File: src/rtl/serial_subtractor.sv
// Bit-serial subtractor: one full-subtractor cell, registered borrow.
// Computes D = A - B LSB first over WIDTH cycles with start/done.
module serial_subtractor #(
    parameter int WIDTH = 8,
    localparam int CW = $clog2(WIDTH + 1)
) (
    input  logic             clk,
    input  logic             rst_n,
    input  logic             start,
    input  logic [WIDTH-1:0] A,
    input  logic [WIDTH-1:0] B,
    output logic             busy,
    output logic             done,
    output logic [WIDTH-1:0] D,
    output logic             Bo,
    output logic             Z
);

    typedef enum logic [1:0] {
        IDLE,
        RUN,
        DONE
    } state_t;

    localparam logic [CW-1:0] LAST = CW'(WIDTH - 1);

    state_t           state_q, state_d;
    logic [WIDTH-1:0] sa_q, sa_d;
    logic [WIDTH-1:0] sb_q, sb_d;
    logic [WIDTH-1:0] pr_q, pr_d;
    logic             br_q, br_d;
    logic [CW-1:0]    cnt_q, cnt_d;
    logic [WIDTH-1:0] res_q, res_d;
    logic             bo_q, bo_d;
    logic             z_q, z_d;

    logic             bit_a;
    logic             bit_b;
    logic             bit_d;
    logic             br_nxt;
    logic [WIDTH-1:0] pr_nxt;
    logic             accept;

    assign bit_a  = sa_q[0];
    assign bit_b  = sb_q[0];
    assign bit_d  = bit_a ^ bit_b ^ br_q;
    assign br_nxt = (~bit_a & bit_b) | (~bit_a & br_q) | (bit_b & br_q);
    assign pr_nxt = {bit_d, pr_q[WIDTH-1:1]};
    // A new request is taken in IDLE or straight out of DONE, never in RUN.
    assign accept = start && (state_q != RUN);

    // Next-state and datapath update for the single time-multiplexed cell.
    always_comb begin
        state_d = state_q;
        sa_d    = sa_q;
        sb_d    = sb_q;
        pr_d    = pr_q;
        br_d    = br_q;
        cnt_d   = cnt_q;
        res_d   = res_q;
        bo_d    = bo_q;
        z_d     = z_q;
        unique case (state_q)
            RUN: begin
                sa_d  = sa_q >> 1;
                sb_d  = sb_q >> 1;
                pr_d  = pr_nxt;
                br_d  = br_nxt;
                cnt_d = cnt_q + CW'(1);
                if (cnt_q == LAST) begin
                    state_d = DONE;
                    res_d   = pr_nxt;
                    bo_d    = br_nxt;
                    z_d     = (pr_nxt == '0);
                end
            end
            DONE: begin
                state_d = IDLE;
            end
            default: begin
                state_d = IDLE;
            end
        endcase
        if (accept) begin
            state_d = RUN;
            sa_d    = A;
            sb_d    = B;
            br_d    = 1'b0;
            cnt_d   = '0;
        end
    end

    // State and datapath registers; reset aborts any operation in flight.
    always_ff @(posedge clk or negedge rst_n) begin
        if (!rst_n) begin
            state_q <= IDLE;
            sa_q    <= '0;
            sb_q    <= '0;
            pr_q    <= '0;
            br_q    <= 1'b0;
            cnt_q   <= '0;
            res_q   <= '0;
            bo_q    <= 1'b0;
            z_q     <= 1'b1;
        end else begin
            state_q <= state_d;
            sa_q    <= sa_d;
            sb_q    <= sb_d;
            pr_q    <= pr_d;
            br_q    <= br_d;
            cnt_q   <= cnt_d;
            res_q   <= res_d;
            bo_q    <= bo_d;
            z_q     <= z_d;
        end
    end

    assign busy = (state_q == RUN);
    assign done = (state_q == DONE);
    assign D    = res_q;
    assign Bo   = bo_q;
    assign Z    = z_q;

endmodule

File: config.mk
export PLATFORM = asap7
export DESIGN_NAME = serial_subtractor
export DESIGN_NICKNAME = d
export VERILOG_FILES = /design/src/rtl/serial_subtractor.sv
export SDC_FILE = /design/constraint.sdc
export NUM_CORES = 1
export LEC_CHECK = 0
export ABC_AREA = 1
export BUFFER_PORTS_ARGS = -buffer_cell BUFx2_ASAP7_75t_R
export CORE_ASPECT_RATIO = 1.1
export CORE_MARGIN = 1.5
export CORE_UTILIZATION = 62
export CORNER = BC
export CTS_CLUSTER_DIAMETER = 8
export DETAILED_ROUTE_END_ITERATION = 8
export GPL_TIMING_DRIVEN = 0
export PLACE_DENSITY_LB_ADDON = 0.12
export SYNTH_ARGS = -nofsm -noshare
export SYNTH_HDL_FRONTEND = slang
export SYNTH_SLANG_ARGS = --single-unit
File: constraint.sdc
# times in ps, capacitances in fF
create_clock -name clk -period 250 [get_ports clk]
set_input_delay 25 -clock clk [delete_from_list [all_inputs] [get_ports clk]]
set_output_delay 25 -clock clk [all_outputs]
set_load 2 [all_outputs]
File: asap7_excerpts/config.mk
# Excerpt of asap7/config.mk
# The design's config.mk overrides what is set with ?=.
export DONT_USE_CELLS          = *x1p*_ASAP7* *xp*_ASAP7*
export DONT_USE_CELLS          += SDF* ICG*
export IO_PLACER_H             ?= M4
export IO_PLACER_V             ?= M5
export MIN_ROUTING_LAYER       ?= M2
export MIN_CLK_ROUTING_LAYER   ?= M4
export MAX_ROUTING_LAYER       ?= M7
File: asap7_excerpts/tech.lef
# Excerpt of asap7/lef/asap7_tech_1x_201209.lef
LAYER M1
  TYPE ROUTING ;
  DIRECTION VERTICAL ;
  PITCH 0.036 ;
  WIDTH 0.018 ;
END M1
LAYER M2
  TYPE ROUTING ;
  DIRECTION HORIZONTAL ;
  WIDTH 0.018 ;
  PITCH 0.045 0.036 ;
END M2
LAYER M3
  TYPE ROUTING ;
  DIRECTION VERTICAL ;
  PITCH 0.036 ;
  WIDTH 0.018 ;
END M3
LAYER M4
  TYPE ROUTING ;
  DIRECTION HORIZONTAL ;
  PITCH 0.048 ;
  WIDTH 0.024 ;
END M4
LAYER M5
  TYPE ROUTING ;
  DIRECTION VERTICAL ;
  PITCH 0.048 ;
  WIDTH 0.024 ;
END M5
LAYER M6
  TYPE ROUTING ;
  DIRECTION HORIZONTAL ;
  PITCH 0.064 ;
  WIDTH 0.032 ;
END M6
LAYER M7
  TYPE ROUTING ;
  DIRECTION VERTICAL ;
  PITCH 0.064 ;
  WIDTH 0.032 ;
  TYPE ROUTING ;
  DIRECTION VERTICAL ;
END M7
# Excerpt of asap7/lef/asap7sc7p5t_28_R_1x_220121a.lef
SITE asap7sc7p5t
  CLASS CORE ;
  SIZE 0.054 BY 0.270 ;
END asap7sc7p5t
File: asap7_excerpts/setRC.tcl
# Excerpt of asap7/setRC.tcl
# kohm/um and fF/um, for estimates until the routed wires are extracted.
set_layer_rc -layer M2 -resistance 4.62311E-02 -capacitance 1.84542E-01
set_layer_rc -layer M3 -resistance 3.63251E-02 -capacitance 1.53955E-01
set_layer_rc -layer M4 -resistance 2.03083E-02 -capacitance 1.89434E-01
set_layer_rc -layer M5 -resistance 1.93005E-02 -capacitance 1.71593E-01
set_layer_rc -layer M6 -resistance 1.18619E-02 -capacitance 1.76146E-01
set_layer_rc -layer M7 -resistance 1.25311E-02 -capacitance 1.47030E-01
set_wire_rc -signal -resistance 3.23151E-02 -capacitance 1.73323E-01
set_wire_rc -clock -resistance 5.13971E-02 -capacitance 1.44549E-01
File: asap7_excerpts/cells.lib
/* An excerpt, not the whole library; the values are those that the flow read. Cells: for some kinds
   of gate, the type with the most total area after synthesis (run 1). Some cells of the worst setup
   path after synthesis (run 1) are included. Delay tables are given for some arcs of that path, cut
   to the rows and columns near its slews and loads. The other tables are samples, cut to their
   first index points. All files have the units and conditions of the first. Everything else is left
   out. */
/* asap7/lib/NLDM/asap7sc7p5t_AO_RVT_FF_nldm_211120.lib.gz */
library (asap7sc7p5t_AO_RVT_FF_nldm_211120) {
  delay_model : table_lookup;
  capacitive_load_unit (1,ff);
  leakage_power_unit : "1pW";
  time_unit : "1ps";
  voltage_unit : "1V";
  input_threshold_pct_fall : 50;
  input_threshold_pct_rise : 50;
  nom_temperature : 0;
  nom_voltage : 0.77;
  output_threshold_pct_fall : 50;
  output_threshold_pct_rise : 50;
  slew_lower_threshold_pct_fall : 10;
  slew_lower_threshold_pct_rise : 10;
  slew_upper_threshold_pct_fall : 90;
  slew_upper_threshold_pct_rise : 90;
  operating_conditions (PVT_0P77V_0C) {
    process : 1;
    temperature : 0;
    voltage : 0.77;
  }
  power_lut_template (power_template_7x7_x1) {
    variable_1 : input_transition_time;
    variable_2 : total_output_net_capacitance;
  }
  cell (AOI22x1_ASAP7_75t_R) {
    area : 0.1458;
    leakage_power () {
      value : 122.703;
    }
    pin (Y) {
      direction : output;
      function : "(!A1 * !B1) + (!A1 * !B2) + (!A2 * !B1) + (!A2 * !B2)";
      internal_power () {
        related_pin : "B2";
        when : "(!A1 * !A2 * B1)";
        rise_power (power_template_7x7_x1) {
          index_1 ("5, 10");
          index_2 ("0.72, 1.44");
          values ( \
            "0.582733, 0.590136", \
            "0.571042, 0.578656" \
          );
        }
      }
    }
    pin (A1) {
      direction : input;
      capacitance : 1.19891;
    }
    pin (A2) {
      direction : input;
      capacitance : 1.33496;
    }
    pin (B1) {
      direction : input;
      capacitance : 1.10319;
    }
    pin (B2) {
      direction : input;
      capacitance : 1.24856;
    }
  }
}
/* asap7/lib/NLDM/asap7sc7p5t_INVBUF_RVT_FF_nldm_220122.lib.gz */
library (asap7sc7p5t_INVBUF_RVT_FF_nldm_211120) {
  lu_table_template (delay_template_7x7_x1) {
    variable_1 : input_net_transition;
    variable_2 : total_output_net_capacitance;
  }
  cell (BUFx2_ASAP7_75t_R) {
    area : 0.0729;
    pin (Y) {
      direction : output;
      function : "A";
      timing () {
        related_pin : "A";
        timing_sense : positive_unate;
        timing_type : combinational;
        cell_rise (delay_template_7x7_x1) {
          index_1 ("20, 40, 80");
          index_2 ("11.52, 23.04");
          values ( \
            "31.2509, 46.5124", \
            "35.1222, 50.3904", \
            "40.0777, 55.4388" \
          );
        }
      }
    }
    pin (A) {
      direction : input;
      capacitance : 0.577042;
    }
  }
  cell (INVx1_ASAP7_75t_R) {
    area : 0.04374;
    leakage_power () {
      value : 32.6162;
    }
    pin (Y) {
      direction : output;
      function : "!A";
    }
    pin (A) {
      direction : input;
      capacitance : 0.683716;
    }
  }
}
/* asap7/lib/NLDM/asap7sc7p5t_SIMPLE_RVT_FF_nldm_211120.lib.gz */
library (asap7sc7p5t_SIMPLE_RVT_FF_nldm_250407) {
  lu_table_template (delay_template_7x7) {
    variable_1 : input_net_transition;
    variable_2 : total_output_net_capacitance;
  }
  cell (NAND2x1_ASAP7_75t_R) {
    area : 0.08748;
    cell_leakage_power : 73.0228;
    leakage_power () {
      value : 73.0228;
    }
    pin (Y) {
      direction : output;
      function : "(!A) + (!B)";
    }
    pin (A) {
      direction : input;
      capacitance : 1.07898;
    }
    pin (B) {
      direction : input;
      capacitance : 1.08055;
    }
  }
  cell (NAND3x1_ASAP7_75t_R) {
    area : 0.16038;
    pin (Y) {
      direction : output;
      function : "(!A) + (!B) + (!C)";
      timing () {
        related_pin : "A";
        timing_sense : negative_unate;
        timing_type : combinational;
        cell_rise (delay_template_7x7) {
          index_1 ("20, 40, 80");
          index_2 ("1.44, 2.88");
          values ( \
            "13.8669, 18.2093", \
            "18.2424, 23.8799", \
            "24.7138, 32.1917" \
          );
        }
      }
    }
    pin (A) {
      direction : input;
      capacitance : 1.42068;
    }
    pin (B) {
      direction : input;
      capacitance : 1.38196;
    }
    pin (C) {
      direction : input;
      capacitance : 1.33341;
    }
  }
  cell (NOR2x1_ASAP7_75t_R) {
    area : 0.08748;
    cell_leakage_power : 45.8729;
    leakage_power () {
      value : 45.8729;
    }
    pin (Y) {
      direction : output;
      function : "(!A * !B)";
      timing () {
        related_pin : "B";
        timing_sense : negative_unate;
        timing_type : combinational;
        cell_rise (delay_template_7x7) {
          index_1 ("20, 40, 80");
          index_2 ("0.72, 1.44");
          values ( \
            "9.11875, 11.9025", \
            "11.4874, 15.1058", \
            "14.5919, 19.3293" \
          );
        }
      }
    }
    pin (A) {
      direction : input;
      capacitance : 1.08944;
    }
    pin (B) {
      direction : input;
      capacitance : 1.10419;
    }
  }
  cell (NOR2x2_ASAP7_75t_R) {
    area : 0.1458;
    pin (Y) {
      direction : output;
      function : "(!A * !B)";
      timing () {
        related_pin : "A";
        timing_sense : negative_unate;
        timing_type : combinational;
        cell_fall (delay_template_7x7) {
          index_1 ("10, 20, 40");
          index_2 ("2.88, 5.76");
          values ( \
            "10.2645, 13.7471", \
            "13.02, 16.8879", \
            "16.8085, 21.8272" \
          );
        }
      }
    }
    pin (A) {
      direction : input;
      capacitance : 2.10831;
    }
    pin (B) {
      direction : input;
      capacitance : 2.22658;
    }
  }
  cell (NOR3x1_ASAP7_75t_R) {
    area : 0.16038;
    pin (Y) {
      direction : output;
      function : "(!A * !B * !C)";
      timing () {
        related_pin : "A";
        timing_sense : negative_unate;
        timing_type : combinational;
        cell_fall (delay_template_7x7) {
          index_1 ("40, 80");
          index_2 ("0.72, 1.44");
          values ( \
            "12.5634, 15.8204", \
            "16.1523, 20.3551" \
          );
        }
      }
    }
    pin (A) {
      direction : input;
      capacitance : 1.43523;
    }
    pin (B) {
      direction : input;
      capacitance : 1.39649;
    }
    pin (C) {
      direction : input;
      capacitance : 1.3572;
    }
  }
}
/* asap7/lib/NLDM/asap7sc7p5t_SEQ_RVT_FF_nldm_220123.lib */
library (asap7sc7p5t_SEQ_RVT_FF_nldm_220123) {
  lu_table_template (delay_template_7x7) {
    variable_1 : input_net_transition;
    variable_2 : total_output_net_capacitance;
  }
  power_lut_template (passive_power_template_7x1) {
    variable_1 : input_transition_time;
  }
  cell (DFFASRHQNx1_ASAP7_75t_R) {
    area : 0.37908;
    leakage_power () {
      value : 190.671;
    }
    pin (QN) {
      direction : output;
      function : "IQN";
      timing () {
        related_pin : "CLK";
        timing_sense : non_unate;
        timing_type : rising_edge;
        cell_rise (delay_template_7x7) {
          index_1 ("5, 10");
          index_2 ("2.88, 5.76");
          values ( \
            "46.3054, 55.9834", \
            "47.8334, 57.5094" \
          );
        }
      }
    }
    pin (CLK) {
      direction : input;
      capacitance : 0.503152;
      internal_power () {
        when : "(!D * !RESETN * !SETN * !QN)";
        rise_power (passive_power_template_7x1) {
          index_1 ("5, 10");
          values ( \
            "0.3345, 0.32966" \
          );
        }
      }
    }
    pin (D) {
      direction : input;
      capacitance : 0.623429;
    }
    pin (RESETN) {
      direction : input;
      capacitance : 0.802909;
    }
    pin (SETN) {
      direction : input;
      capacitance : 1.16446;
    }
    ff (IQN,IQNN) {
      clear : "!SETN";
      clocked_on : "CLK";
      next_state : "!D";
      preset : "!RESETN";
    }
  }
}
# After elaboration in Yosys (flattened, before gate mapping)
# Index checks and enable logic that the tools add are counted.
[op_classes]
add_sub_neg = 1
n_lt_le_gt_ge = 0
n_reduce_logical = 4
n_eq_ne = 5
mux = 11
n_shift = 0
multipliers = 0
bitwise = 8
div_mod_pow = 0
[ops]
columns = ["operator", "n"]
rows = [
  ["$mux 8", 4],
  ["$logic_not 8->1", 1],
  ["$mux 4", 2],
  ["$mux 2", 3],
  ["$add 4x1->4 const B", 1],
  ["$eq 4x3->1 const B", 1],
  ["$and 1x1->1", 3],
  ["$ne 3x1->1 const B", 1],
  ["$eq 2x1->1 const B", 1],
  ["$eq 2x2->1 const B", 1],
  ["$mux 1", 2],
  ["$ne 2x1->1 const B", 1],
  ["$or 1x1->1", 2],
  ["$reduce_and 2->1", 1],
  ["$reduce_bool 2->1", 1],
  ["$xor 1x1->1", 2],
  ["$logic_and 1x1->1", 1],
  ["$not 1->1", 1],
]
[totals]
inputBits = 19
latch_bits = 0
n_memories = 0
ramBits = 0
output_inout_bits = 12
rom_bits = 0
elab_cells = 38
regBits = 41

# Depth between registers and ports, before layout
# Gate-level depths: netlist (run 1).
[logic_depth]
word_depth = 6
ltp_mapped = 7
ltp_nobuf = 5

# Worst setup path before layout (run 1)
# OpenSTA, ideal clock, no wires.
[synth_timing]
path_type = "register to register"
startpoint = "register cnt_q[0]"
endpoint = "register res_q[7], in the netlist D[7]"
synth_period_minus_slack_ps = 159.2
setup_slack_ps = 90.8
setup_time_ps = 15.1
stages_incl_launch_ff = 6
path_buffers = 1
arrival_ps = 144.1
path_cell_list = "DFFASRHQNx1 -> NOR2x2 -> NAND3x1 -> BUFx2 -> NOR3x1 -> NOR2x1"
[synth_via]
elab_chain_len = 2
[synth_lines]
columns = ["element", "line", "source"]
rows = [
  ["from (decl)", "32", "logic [CW-1:0] cnt_q, cnt_d;"],
  ["from (signal assigned)", "111", "cnt_q <= cnt_d;"],
  ["$eq 4x3->1", "70", "if (cnt_q == LAST) begin"],
  ["$reduce_and 2->1 (no line)", "--", ""],
  ["to (signal assigned)", "112", "res_q <= res_d;"],
  ["to (decl)", "33", "logic [WIDTH-1:0] res_q, res_d;"],
]
# No other way between the ends.
# A chain may end at the register's enable or synchronous reset.

# Final worst setup path (run 1)
[layout_timing]
startpoint = "register state_q[1]"
endpoint = "output port busy"
[layout_via]
elab_chain_len = 1
[layout_lines]
columns = ["element", "line", "source"]
rows = [
  ["from (decl)", "27", "state_t state_q, state_d;"],
  ["from (signal assigned)", "106", "state_q <= state_d;"],
  ["$eq 2x1->1", "118", "assign busy = (state_q == RUN);"],
  ["to (decl)", "12", "output logic busy,"],
]
# No other way between the ends.

# Use of the excerpt's cells after synthesis (run 1)
[synth_cell_usage]
columns = ["cell_type", "n", "area_um2"]
rows = [
  ["DFFASRHQNx1", 40, 15.163],
  ["AOI22x1", 14, 2.041],
  ["NAND2x1", 23, 2.012],
  ["INVx1", 39, 1.706],
  ["NOR2x1", 17, 1.487],
  ["NOR3x1", 9, 1.443],
  ["NOR2x2", 5, 0.729],
  ["NAND3x1", 2, 0.321],
  ["BUFx2", 2, 0.146],
  ["types not in the excerpt (16)", 54, 6.299],
  ["all cells", 205, 31.347],
]

# Worst setup path after synthesis (run 1), arc by arc
# OpenSTA, ideal clock, no wires.
[synth_launch]
path_type = "register to register"
launch_clock_arrival_ps = 0.0
[synth_arcs]
columns = ["cell_type", "arc", "edge_in_out", "in_slew_ps", "fanout", "output_load_fF", "arc_delay_ps"]
rows = [
  ["DFFASRHQNx1", "CLK -> QN", "rise -> rise", 0.0, 4, 4.85, 51.4],
  ["NOR2x2", "A -> Y", "rise -> fall", 38.6, 4, 4.16, 18.8],
  ["NAND3x1", "A -> Y", "fall -> rise", 21.4, 2, 2.01, 15.9],
  ["BUFx2", "A -> Y", "rise -> rise", 26.3, 10, 13.18, 34.7],
  ["NOR3x1", "A -> Y", "rise -> fall", 42.0, 1, 1.10, 14.5],
  ["NOR2x1", "B -> Y", "fall -> rise", 21.0, 1, 0.62, 8.9],
]
[synth_path_end]
arrival_ps = 144.1
required_ps = 234.9
setup_slack_ps = 90.8

==> metrics, run 1 <==
Critical Path Fanout Max=10; cell accounting for the most synthesized area=DFFASRHQNx1_ASAP7_75t_R; Startpoint Class=register; Post-route DRC=0; final period demand of the worst path=194 ps; clock-pin slew on the worst setup and hold paths=28 ps; total clock sinks=40; height of the chip=10.5 µm; FP Rows=27; root buf cell=BUFx2_ASAP7_75t_R; actual slew at the worst max-slew pin=135 ps; vias in the first global route=1912; result of the run=completed; Yosys reg bits=40; top area cells in the synthesized netlist=DFFASRHQNx1_ASAP7_75t_R (48%), AOI22x1_ASAP7_75t_R (6.5%), NAND2x1_ASAP7_75t_R (6.4%), NAND2x2_ASAP7_75t_R (5.6%), INVx1_ASAP7_75t_R (5.4%); Final Cell Area=39.0 µm²; maximum level of the CTS H-tree=2; fraction of synthesis flops using an asynchronous set or reset pin=100%; Diodes inserted=0; final total power=1290 µW; number of nets in the layout=317; CTS tree=done; worst clock skew=3.86 ps; I/O pin count=31; hold buffer count at cts=16; post-detail-place hpwl=368 µm; number of iterations in the first detailed-routing pass=2; Max-Slew Margin vs Limit=57.9%; period utilization=77.6%; via density per instance=5.63; initial cell density of the core=63.7%; share of cells above drive strength 1=28.2%; Final Routed Wirelength=512 µm; final setup TNS=0 ps; worst ir drop on vdd=6.20 mV; number of maximum-capacitance constraint violations=0; final-report setup violation count=0; Antenna Violating Nets Remaining=0; drt initial violations=21; RSZ-0062 raised after global routing=no; top cell types by occurrence after synthesis=DFFASRHQNx1_ASAP7_75t_R (40), INVx1_ASAP7_75t_R (39), NAND2x1_ASAP7_75t_R (23); Post-Synthesis Mean Instance Area=0.153 µm²; area delta synth->final=24.4%; number of instances in the placed design=328; Synth Instances=205; Placeable Area=49.2 µm²; routability cong.=0.520; post-DR wirelength/cell=1.45 µm; arrival time at the worst endpoint=169 ps; maximum buffer depth of the clock tree=2; leak pwr=0.0174 µW; GRT Total Usage=6.48%; post-synth design cell area=31.3 µm²; total of buffers placed on input and output ports=30; f_max=5150 MHz; cell with the most instances after synthesis=DFFASRHQNx1_ASAP7_75t_R; min-delay worst type=in -> async; Most used DFF post-synth=DFFASRHQNx1_ASAP7_75t_R; area after detailed placement=36.8 µm²; Worst Setup End Kind=primary output; die width=9.78 µm; fraction of the yosys area taken by sequential cells=48.4%; crit path kind=reg -> out; data required time at the worst endpoint=225 ps; number of hold violations in the final report=0; routed via count=1983; number of warnings reported in the yosys synthesis log=1; fin. max-slew vios=0; post-cts sizing count=0; PD cells=33100 nW/µm²; non-filler instance count after layout=352; post-synth top area share=48.4%; Total Die Area=102 µm²; number of buffers added for setup after CTS=0; total clock buffers created by CTS=5; total congestion overflow=0; wire length of the first global-routing pass=868 µm; clock insertion delay at the later pin of the skew report=40 ps; maximum number of pins on one net before global-route repair=41; number of fill cells=254; count of distinct cell types in the synthesized netlist=25
==> cells by family (layout without fill, tap and decap cells) <==
family,count (synthesis),count (layout),share of synthesized area (%)
and+or+nand+nor,72,72,25.9
buffers and inverters,50,104,9.07
AOI/OAI and AO/OA,41,41,15.9
DFF,40,40,48.4
adders and majority gates,1,1,0.651
other,1,40,0.140
==> worst max-delay path, cell delays in order, from the launching register on <==
cell and delay [ps]:
DFFASRHQNx1_ASAP7_75t_R 46, INVx2_ASAP7_75t_R 11, NOR2x2_ASAP7_75t_R 11, BUFx6f_ASAP7_75t_R 20, BUFx3_ASAP7_75t_R 21, BUFx2_ASAP7_75t_R 18
==> metal layers <==
layer	up-vias	wire length (µm)	track usage (%)
M1	778	-	-
M2	1092	174	12.9
M3	91	278	13.9
M4	22	40	2.56
M5	0	18	2.19
M6	0	0	0
M7	-	0	0
==> worst paths after layout <==
path	startpoint	endpoint	slack, ps	cells past startpoint
max	state_q[1]	busy	56	5
max reg2reg	cnt_q[0]	D[6]	77	5
min	rst_n	D[1]	2	1
min reg2reg	cnt_q[2]	cnt_q[2]	40	1
min in group clk	start	cnt_q[1]	4	3
max in group asynchronous	rst_n	Z	197	1
==> state kept, by name, indices dropped and copies added, names as in the netlist <==
signal and cells:
pr_q 7, Z 1, D 8, state_q 2, sa_q 8, Bo 1, cnt_q 4, br_q 1
sb_q 8
==> per-stage QoR <==
step / worst slack (ps) / util, % / hold slack [ps]
after floorplan: 90.8 / - / -0.792
after global placement: 81.7 / 74.8 / 37.9
after detailed placement: 81.9 / 74.8 / 37.9
after CTS: 55.6 / 79.2 / 3.37
after global routing: 48.5 / 79.2 / 1.44
final: 55.9 / 79.2 / 2.06
==> power breakdown <==
group	leakage, µW	switching, µW	internal [µW]
sequential	0.00450	62.4	378
clock	0.000826	79.9	99.0
combinational	0.0120	421	250
==> layout by cell type (no fill, tap or decap), types with 2 or more instances in the layout <==
cell type	n
AO21x1_ASAP7_75t_R	8
NOR2x1_ASAP7_75t_R	17
NAND2x2_ASAP7_75t_R	12
AOI21x1_ASAP7_75t_R	11
AO22x1_ASAP7_75t_R	3
AOI22x1_ASAP7_75t_R	14
BUFx12_ASAP7_75t_R	2
NAND2x1_ASAP7_75t_R	23
TIEHIx1_ASAP7_75t_R	40
DFFASRHQNx1_ASAP7_75t_R	40
NOR3x1_ASAP7_75t_R	9
BUFx2_ASAP7_75t_R	53
OAI21x1_ASAP7_75t_R	4
NOR2x2_ASAP7_75t_R	5
INVx1_ASAP7_75t_R	39
NAND3x1_ASAP7_75t_R	2
BUFx3_ASAP7_75t_R	4
INVx2_ASAP7_75t_R	2
AND3x1_ASAP7_75t_R	2
==> layout make-up <==
| cell class | count | area [µm²] | area share [%] |
|---|---|---|---|
| Buffer | 9 | 1.02 | 2.62 |
| Clock buffer | 8 | 1.01 | 2.58 |
| Inverter | 41 | 1.82 | 4.67 |
| Multi-Input combinational cell | 114 | 13.3 | 34.1 |
| Sequential cell | 40 | 15.2 | 38.9 |
| Tap cell | 54 | 1.57 | 4.04 |
| Tie cell | 40 | 1.75 | 4.49 |
| Timing Repair Buffer | 46 | 3.35 | 8.60 |
No activity file was read; power rests on OpenSTA's default activity.
==> run 2: changes to the inputs <==
--- a/config.mk
+++ b/config.mk
@@ -5,11 +5,11 @@
 export SDC_FILE = /design/constraint.sdc
 export NUM_CORES = 1
 export LEC_CHECK = 0
-export ABC_AREA = 1
+export ABC_AREA = 0
 export BUFFER_PORTS_ARGS = -buffer_cell BUFx2_ASAP7_75t_R
 export CORE_ASPECT_RATIO = 1.1
 export CORE_MARGIN = 1.5
-export CORE_UTILIZATION = 62
+export CORE_UTILIZATION = 57
 export CORNER = BC
 export CTS_CLUSTER_DIAMETER = 8
 export DETAILED_ROUTE_END_ITERATION = 8
==> constraint.sdc (replaced) <==
# times in ps, capacitances in fF
create_clock -name clk -period 200 [get_ports clk]
set_input_delay 20 -clock clk [delete_from_list [all_inputs] [get_ports clk]]
set_output_delay 20 -clock clk [all_outputs]
set_load 2 [all_outputs]
==> run 2 against run 1 <==
Effect of this change: clock skew barely moved; non-clock buffer count shrank 10; sequential share of layout area increased by 5.3 points; wire length is 5.7% lower; cell count decreased by 13%; critical path type unchanged; largest power group unchanged.
==> metrics, run 2 <==
number of hold violations in the final report=0; data required time at the worst endpoint=180 ps; initial cell density of the core=59.6%; count of distinct cell types in the synthesized netlist=21; die width=9.66 µm; M2 Routed Length=174 µm; share of total power in combinational logic=48.3%; fraction of synthesis flops using an asynchronous set or reset pin=100%; Post-route DRC=0; top area cells in the synthesized netlist=DFFASRHQNx1_ASAP7_75t_R (55%), AOI21x1_ASAP7_75t_R (12%), OA211x2_ASAP7_75t_R (6.7%), NAND2x1_ASAP7_75t_R (5.4%), AND2x2_ASAP7_75t_R (3.5%); final setup TNS=0 ps; net switching fraction of the power=38.6%; routability cong.=0.535; Switching Power=612 µW; core occupancy in the finished layout=73.6%; maximum buffer depth of the clock tree=2; share of cells above drive strength 1=33.3%; clock insertion delay at the later pin of the skew report=39 ps; number of iterations in the first detailed-routing pass=2; Detail Route M4 WL=51 µm; Diodes inserted=0; Power Internal=974 µW; Yosys reg bits=40; non-filler instance count after layout=307; post-detail-place hpwl=355 µm; FP Rows=26; vias in the first global route=1782; worst clock skew=3.87 ps; Total Die Area=99.6 µm²; Synth Instances=174; number of instances in the placed design=295; fin. max-slew vios=0; PD cells=46200 nW/µm²; maximum level of the CTS H-tree=2; actual slew at the worst max-slew pin=130 ps; Startpoint Class=register; most common library cell in the layout ignoring fill and taps=BUFx2_ASAP7_75t_R; height of the chip=10.3 µm; Most used DFF post-synth=DFFASRHQNx1_ASAP7_75t_R; top cell types by occurrence after synthesis=DFFASRHQNx1_ASAP7_75t_R (40), AOI21x1_ASAP7_75t_R (28), INVx1_ASAP7_75t_R (20); fraction of the yosys area taken by sequential cells=54.6%; I/O pin count=31; routed via count=1896; period utilization=96.8%; total clock buffers created by CTS=5; commonest cells after routing, fill and taps aside=BUFx2_ASAP7_75t_R (44), DFFASRHQNx1_ASAP7_75t_R (40), TIEHIx1_ASAP7_75t_R (40); clock-pin slew on the worst setup and hold paths=25 ps; maximum number of pins on one net before global-route repair=41; area after detailed placement=33.2 µm²; final total power=1590 µW; final period demand of the worst path=194 ps; area delta synth->final=23.5%; Worst Setup End Kind=primary output; total of buffers placed on input and output ports=30; cell family with most CP delay=buffers and inverters; CTS tree=done; Critical Path Fanout Max=19; Final Cell Area=34.3 µm²; GRT Total Usage=6.21%; total clock sinks=40; number of nets in the layout=274; final-report setup violation count=0; Placeable Area=46.6 µm²; via density per instance=6.18; critical-path cell list=BUFx6f, NAND2x2, INVx1, BUFx5, BUFx2; number of maximum-capacitance constraint violations=0; crit path kind=reg -> out; sequential group share of total power=41.5%; post-DR wirelength/cell=1.57 µm; wire length of the first global-routing pass=813 µm; total congestion overflow=0; worst-path cell with the longest stage delay=DFFASRHQNx1_ASAP7_75t_R; number of warnings reported in the yosys synthesis log=1; worst ir drop on vdd=9.08 mV; min-delay worst type=in -> async; number of fill cells=257; Antenna Violating Nets Remaining=0; cell with the most instances after synthesis=DFFASRHQNx1_ASAP7_75t_R; Max-Slew Margin vs Limit=59.3%; cell accounting for the most synthesized area=DFFASRHQNx1_ASAP7_75t_R; root buf cell=BUFx2_ASAP7_75t_R; Post-Synthesis Mean Instance Area=0.160 µm²; RSZ-0062 raised after global routing=no; arrival time at the worst endpoint=174 ps; post-synth top area share=54.6%; f_max=5170 MHz; Clk pwr share=10.3%; drt initial violations=36; leak pwr=0.0157 µW; result of the run=completed; Final Routed Wirelength=483 µm; Critical path buffers and inverters=4; post-synth design cell area=27.8 µm²; slowest cell delay on critical path=46 ps; M3 routed wirelength=244 µm
[run 2: changes by cell type in the layout (fill, tap and decap cells not counted), moves of 7 or more]
cell,before,now
NOR3x1_ASAP7_75t_R,9,0
OA211x2_ASAP7_75t_R,0,16
NAND2x2_ASAP7_75t_R,12,1
AOI21x1_ASAP7_75t_R,11,28
NOR2x1_ASAP7_75t_R,17,3
NAND2x1_ASAP7_75t_R,23,16
INVx1_ASAP7_75t_R,39,19
BUFx2_ASAP7_75t_R,53,44
AND2x2_ASAP7_75t_R,1,11
AOI22x1_ASAP7_75t_R,14,0
[run 2: worst reg2reg max path, delay by kind of cell (launching register included)]
family | cells | stage delay (ps)
simple gates | 1 | 22
flops | 1 | 46
compound gates | 2 | 29
fa+ha+maj | 1 | 51
buf+inv | 2 | 27
[run 2: power groups by stage]
stage | sequential, µW | combinational (µW) | clock, µW
floorplan | 649 | 637 | 0
global placement | 663 | 740 | 0
detailed placement | 667 | 750 | 0
CTS | 657 | 765 | 164
global route | 667 | 804 | 171
finish | 658 | 765 | 163
[run 2: per-layer routing]
layer / vias up / share of wire [%] / GRT usage [%]
M3: 117 / 51 / 12.2
M4: 14 / 11 / 3.25
M2: 1069 / 36 / 13.4
M7: - / 0 / 0
M1: 696 / - / -
M6: 0 / 0 / 0
M5: 0 / 2.5 / 1.60
[run 2: what timing repair did]
item / CTS / global route
endpoints found under the setup margin: 1 / 1
setup buffers: 3 / 0
pin swaps: 1 / 0
endpoints found under the hold margin: 2 / 0
resized for setup: 5 / 1
hold buffers: 2 / 0
[run 2: final timing paths]
kind,startpoint,endpoint,slack (ps),cells past startpoint
worst max-delay path,state_q[1],busy,6,5
worst min-delay path,rst_n,D[6],2,1
worst max register to register,sb_q[0],Z,13,6
worst min register to register,sb_q[2],sb_q[1],39,1
max in group asynchronous,rst_n,Z,148,1
min in group clk,A[3],sa_q[3],6,4
[run 2: layout make-up]
type | instances | area (µm²) | area share, %
clock buffer | 8 | 0.685 | 2.00
sequential | 40 | 15.2 | 44.2
inverter | 20 | 0.889 | 2.59
buffer | 10 | 1.01 | 2.93
multi-input combinational | 102 | 10.7 | 31.2
timing repair buffer | 35 | 2.60 | 7.56
tie | 40 | 1.75 | 5.10
tap | 52 | 1.52 | 4.42
[run 2: through the flow]
step	hold WS, ps	worst slack [ps]
detailed placement	38.7	0.368
finish	2.21	6.45
global placement	38.2	1.51
global route	3.23	0.234
CTS	4.17	5.97
floorplan	-5.79	27.5
[run 2: logic make-up (layout without fill, tap and decap cells)]
kind of cell / after synthesis / count (layout) / synth area share, %
AO/OA/AOI/OAI: 57 / 57 / 23.3
XOR/XNOR: 1 / 1 / 0.577
adder cells (fa/ha/maj): 1 / 1 / 0.735
buffers and inverters: 31 / 73 / 6.93
flip-flops: 40 / 40 / 54.6
other: 1 / 40 / 0.157
AND/OR/NAND/NOR: 43 / 43 / 13.7
==> run 3: changes to the inputs <==
--- a/config.mk
+++ b/config.mk
@@ -11,10 +11,12 @@
 export CORE_MARGIN = 1.5
 export CORE_UTILIZATION = 57
 export CORNER = BC
+export CTS_BUF_LIST = BUFx16f_ASAP7_75t_R
 export CTS_CLUSTER_DIAMETER = 8
 export DETAILED_ROUTE_END_ITERATION = 8
 export GPL_TIMING_DRIVEN = 0
 export PLACE_DENSITY_LB_ADDON = 0.12
+export REMOVE_ABC_BUFFERS = 1
 export SYNTH_ARGS = -nofsm -noshare
 export SYNTH_HDL_FRONTEND = slang
 export SYNTH_SLANG_ARGS = --single-unit
==> run 3 against run 2 <==
Effect of this change: total power increased by 11%; wire length down 2.1%; largest cell class unchanged; critical path depth fell by 1; cell count shrank 3.3%; largest power group unchanged; setup slack lost 4.1 ps; sequential share of layout area shrank 0.41 points; clock skew down 1.7 ps; combinational power decreased by 3.5%; critical endpoint is now Z.
==> metrics, run 3 (synthesis gave the netlist of run 2 again) <==
slowest cell delay on critical path=52 ps; number of maximum-capacitance constraint violations=0; final setup TNS=0 ps; height of the chip=10.3 µm; Max-Slew Margin vs Limit=58.2%; post-detail-place hpwl=329 µm; arrival time at the worst endpoint=215 ps; Placeable Area=46.6 µm²; via density per instance=6.15; number of nets in the layout=264; f_max=5060 MHz; commonest cells after routing, fill and taps aside=DFFASRHQNx1_ASAP7_75t_R (40), TIEHIx1_ASAP7_75t_R (40), BUFx2_ASAP7_75t_R (30); total congestion overflow=0; Final Routed Wirelength=473 µm; final-report setup violation count=0; final period demand of the worst path=198 ps; Diodes inserted=0; Hold Worst Slack=8.03 ps; PD cells=50700 nW/µm²; initial cell density of the core=59.6%; critical-path cell list=OR3x1, OR4x2, INVx3, OA21x2; CTS tree=done; period utilization=98.8%; cell family with most CP delay=simple AND/OR/NAND/NOR gates; data required time at the worst endpoint=217 ps; maximum level of the CTS H-tree=2; Critical path buffers and inverters=1; crit path kind=reg -> reg; worst ir drop on vdd=12.3 mV; total clock buffers created by CTS=5; Worst Setup End Kind=register; area delta synth->final=24.7%; share of cells above drive strength 1=31.8%; number of iterations in the first detailed-routing pass=4; total clock sinks=40; Critical Path Fanout Max=12; FP Rows=26; die width=9.66 µm; routed via count=1826; maximum number of pins on one net before global-route repair=41; Antenna Violating Nets Remaining=0; vias in the first global route=1710; root buf cell=BUFx16f_ASAP7_75t_R; maximum buffer depth of the clock tree=2; result of the run=completed; I/O pin count=31; drt initial violations=49; clock insertion delay at the later pin of the skew report=31 ps; number of hold violations in the final report=0; worst-path cell with the longest stage delay=DFFASRHQNx1_ASAP7_75t_R; actual slew at the worst max-slew pin=134 ps; worst clock skew=2.18 ps; total of buffers placed on input and output ports=30; min-delay worst type=in -> reg; wire length of the first global-routing pass=764 µm; fin. max-slew vios=0; RSZ-0062 raised after global routing=no; post-DR wirelength/cell=1.59 µm; Startpoint Class=register; routability cong.=0.502; clock-pin slew on the worst setup and hold paths=8 ps; leak pwr=0.0164 µW; Post-route DRC=0; hold buffer count at cts=0; number of fill cells=244; Total Die Area=99.6 µm²; GRT Total Usage=5.95%
==> run 3: cell count changes in the layout (fill, tap and decap cells not counted), moves of 2 or more <==
cell | previous run | this run
INVx1_ASAP7_75t_R | 19 | 17
BUFx16f_ASAP7_75t_R | 0 | 5
BUFx2_ASAP7_75t_R | 44 | 30
BUFx6f_ASAP7_75t_R | 3 | 1
INVx2_ASAP7_75t_R | 1 | 4
==> run 3: power by group <==
group,switching [µW],internal [µW]
logic,393,345
registers,129,534
clock network,123,232
==> run 3: final timing paths <==
check / start / to / slack (ps) / cells past startpoint
setup reg to reg: cnt_q[1] / Z / 2 / 4
hold / removal: B[7] / sb_q[7] / 8 / 2
setup / recovery: cnt_q[1] / Z / 2 / 4
min in group asynchronous: rst_n / Bo / 13 / 1
max in group asynchronous: rst_n / Z / 130 / 1
hold reg to reg: sb_q[3] / sb_q[2] / 39 / 1
==> run 3: metrics by stage <==
step           setup WS [ps]  total power [µW]  area, µm²  cells  util (%)
2_1_floorplan          -71.9              1240       28.4    202         -
3_3_place_gp            -102              1360       32.1    284      68.9
3_5_place_dp            -109              1380       32.1    284      68.9
4_1_cts               0.0334              1750       34.4    295      73.7
5_1_grt               0.0850              1810       34.6    297      74.3
6_report                2.35              1760       34.6    297      74.3
==> run 3: metal layers <==
metal	global-route usage [%]	routed length, µm
M7	0	0
M6	0	0
M5	1.89	15
M4	3.00	52
M3	11.6	238
M2	12.7	165
==> run 3: worst reg2reg max path: stages (launching register included) <==
cell and delay, ps:
DFFASRHQNx1_ASAP7_75t_R 52, OR3x1_ASAP7_75t_R 31, OR4x2_ASAP7_75t_R 47, INVx3_ASAP7_75t_R 28, OA21x2_ASAP7_75t_R 24
==> run 3: timing repair <==
action                     4_1_cts  5_1_grt
setup buffers                    2        2
setup endpoints to repair       30        3
pin swaps                        1        0
gates resized for setup          8        1
cloned                           1        0
==> run 3: area by class of cell <==
cell class              count  area [µm²]  area share, %
tie cells                  40        1.75           5.05
multi-input cells         103        10.9           31.4
clock buffers               5        1.60           4.63
inverters                  20       0.962           2.78
clock inverters             3       0.175          0.505
well taps                  52        1.52           4.38
repair buffers             34        2.60           7.49
flip-flops and latches     40        15.2           43.8
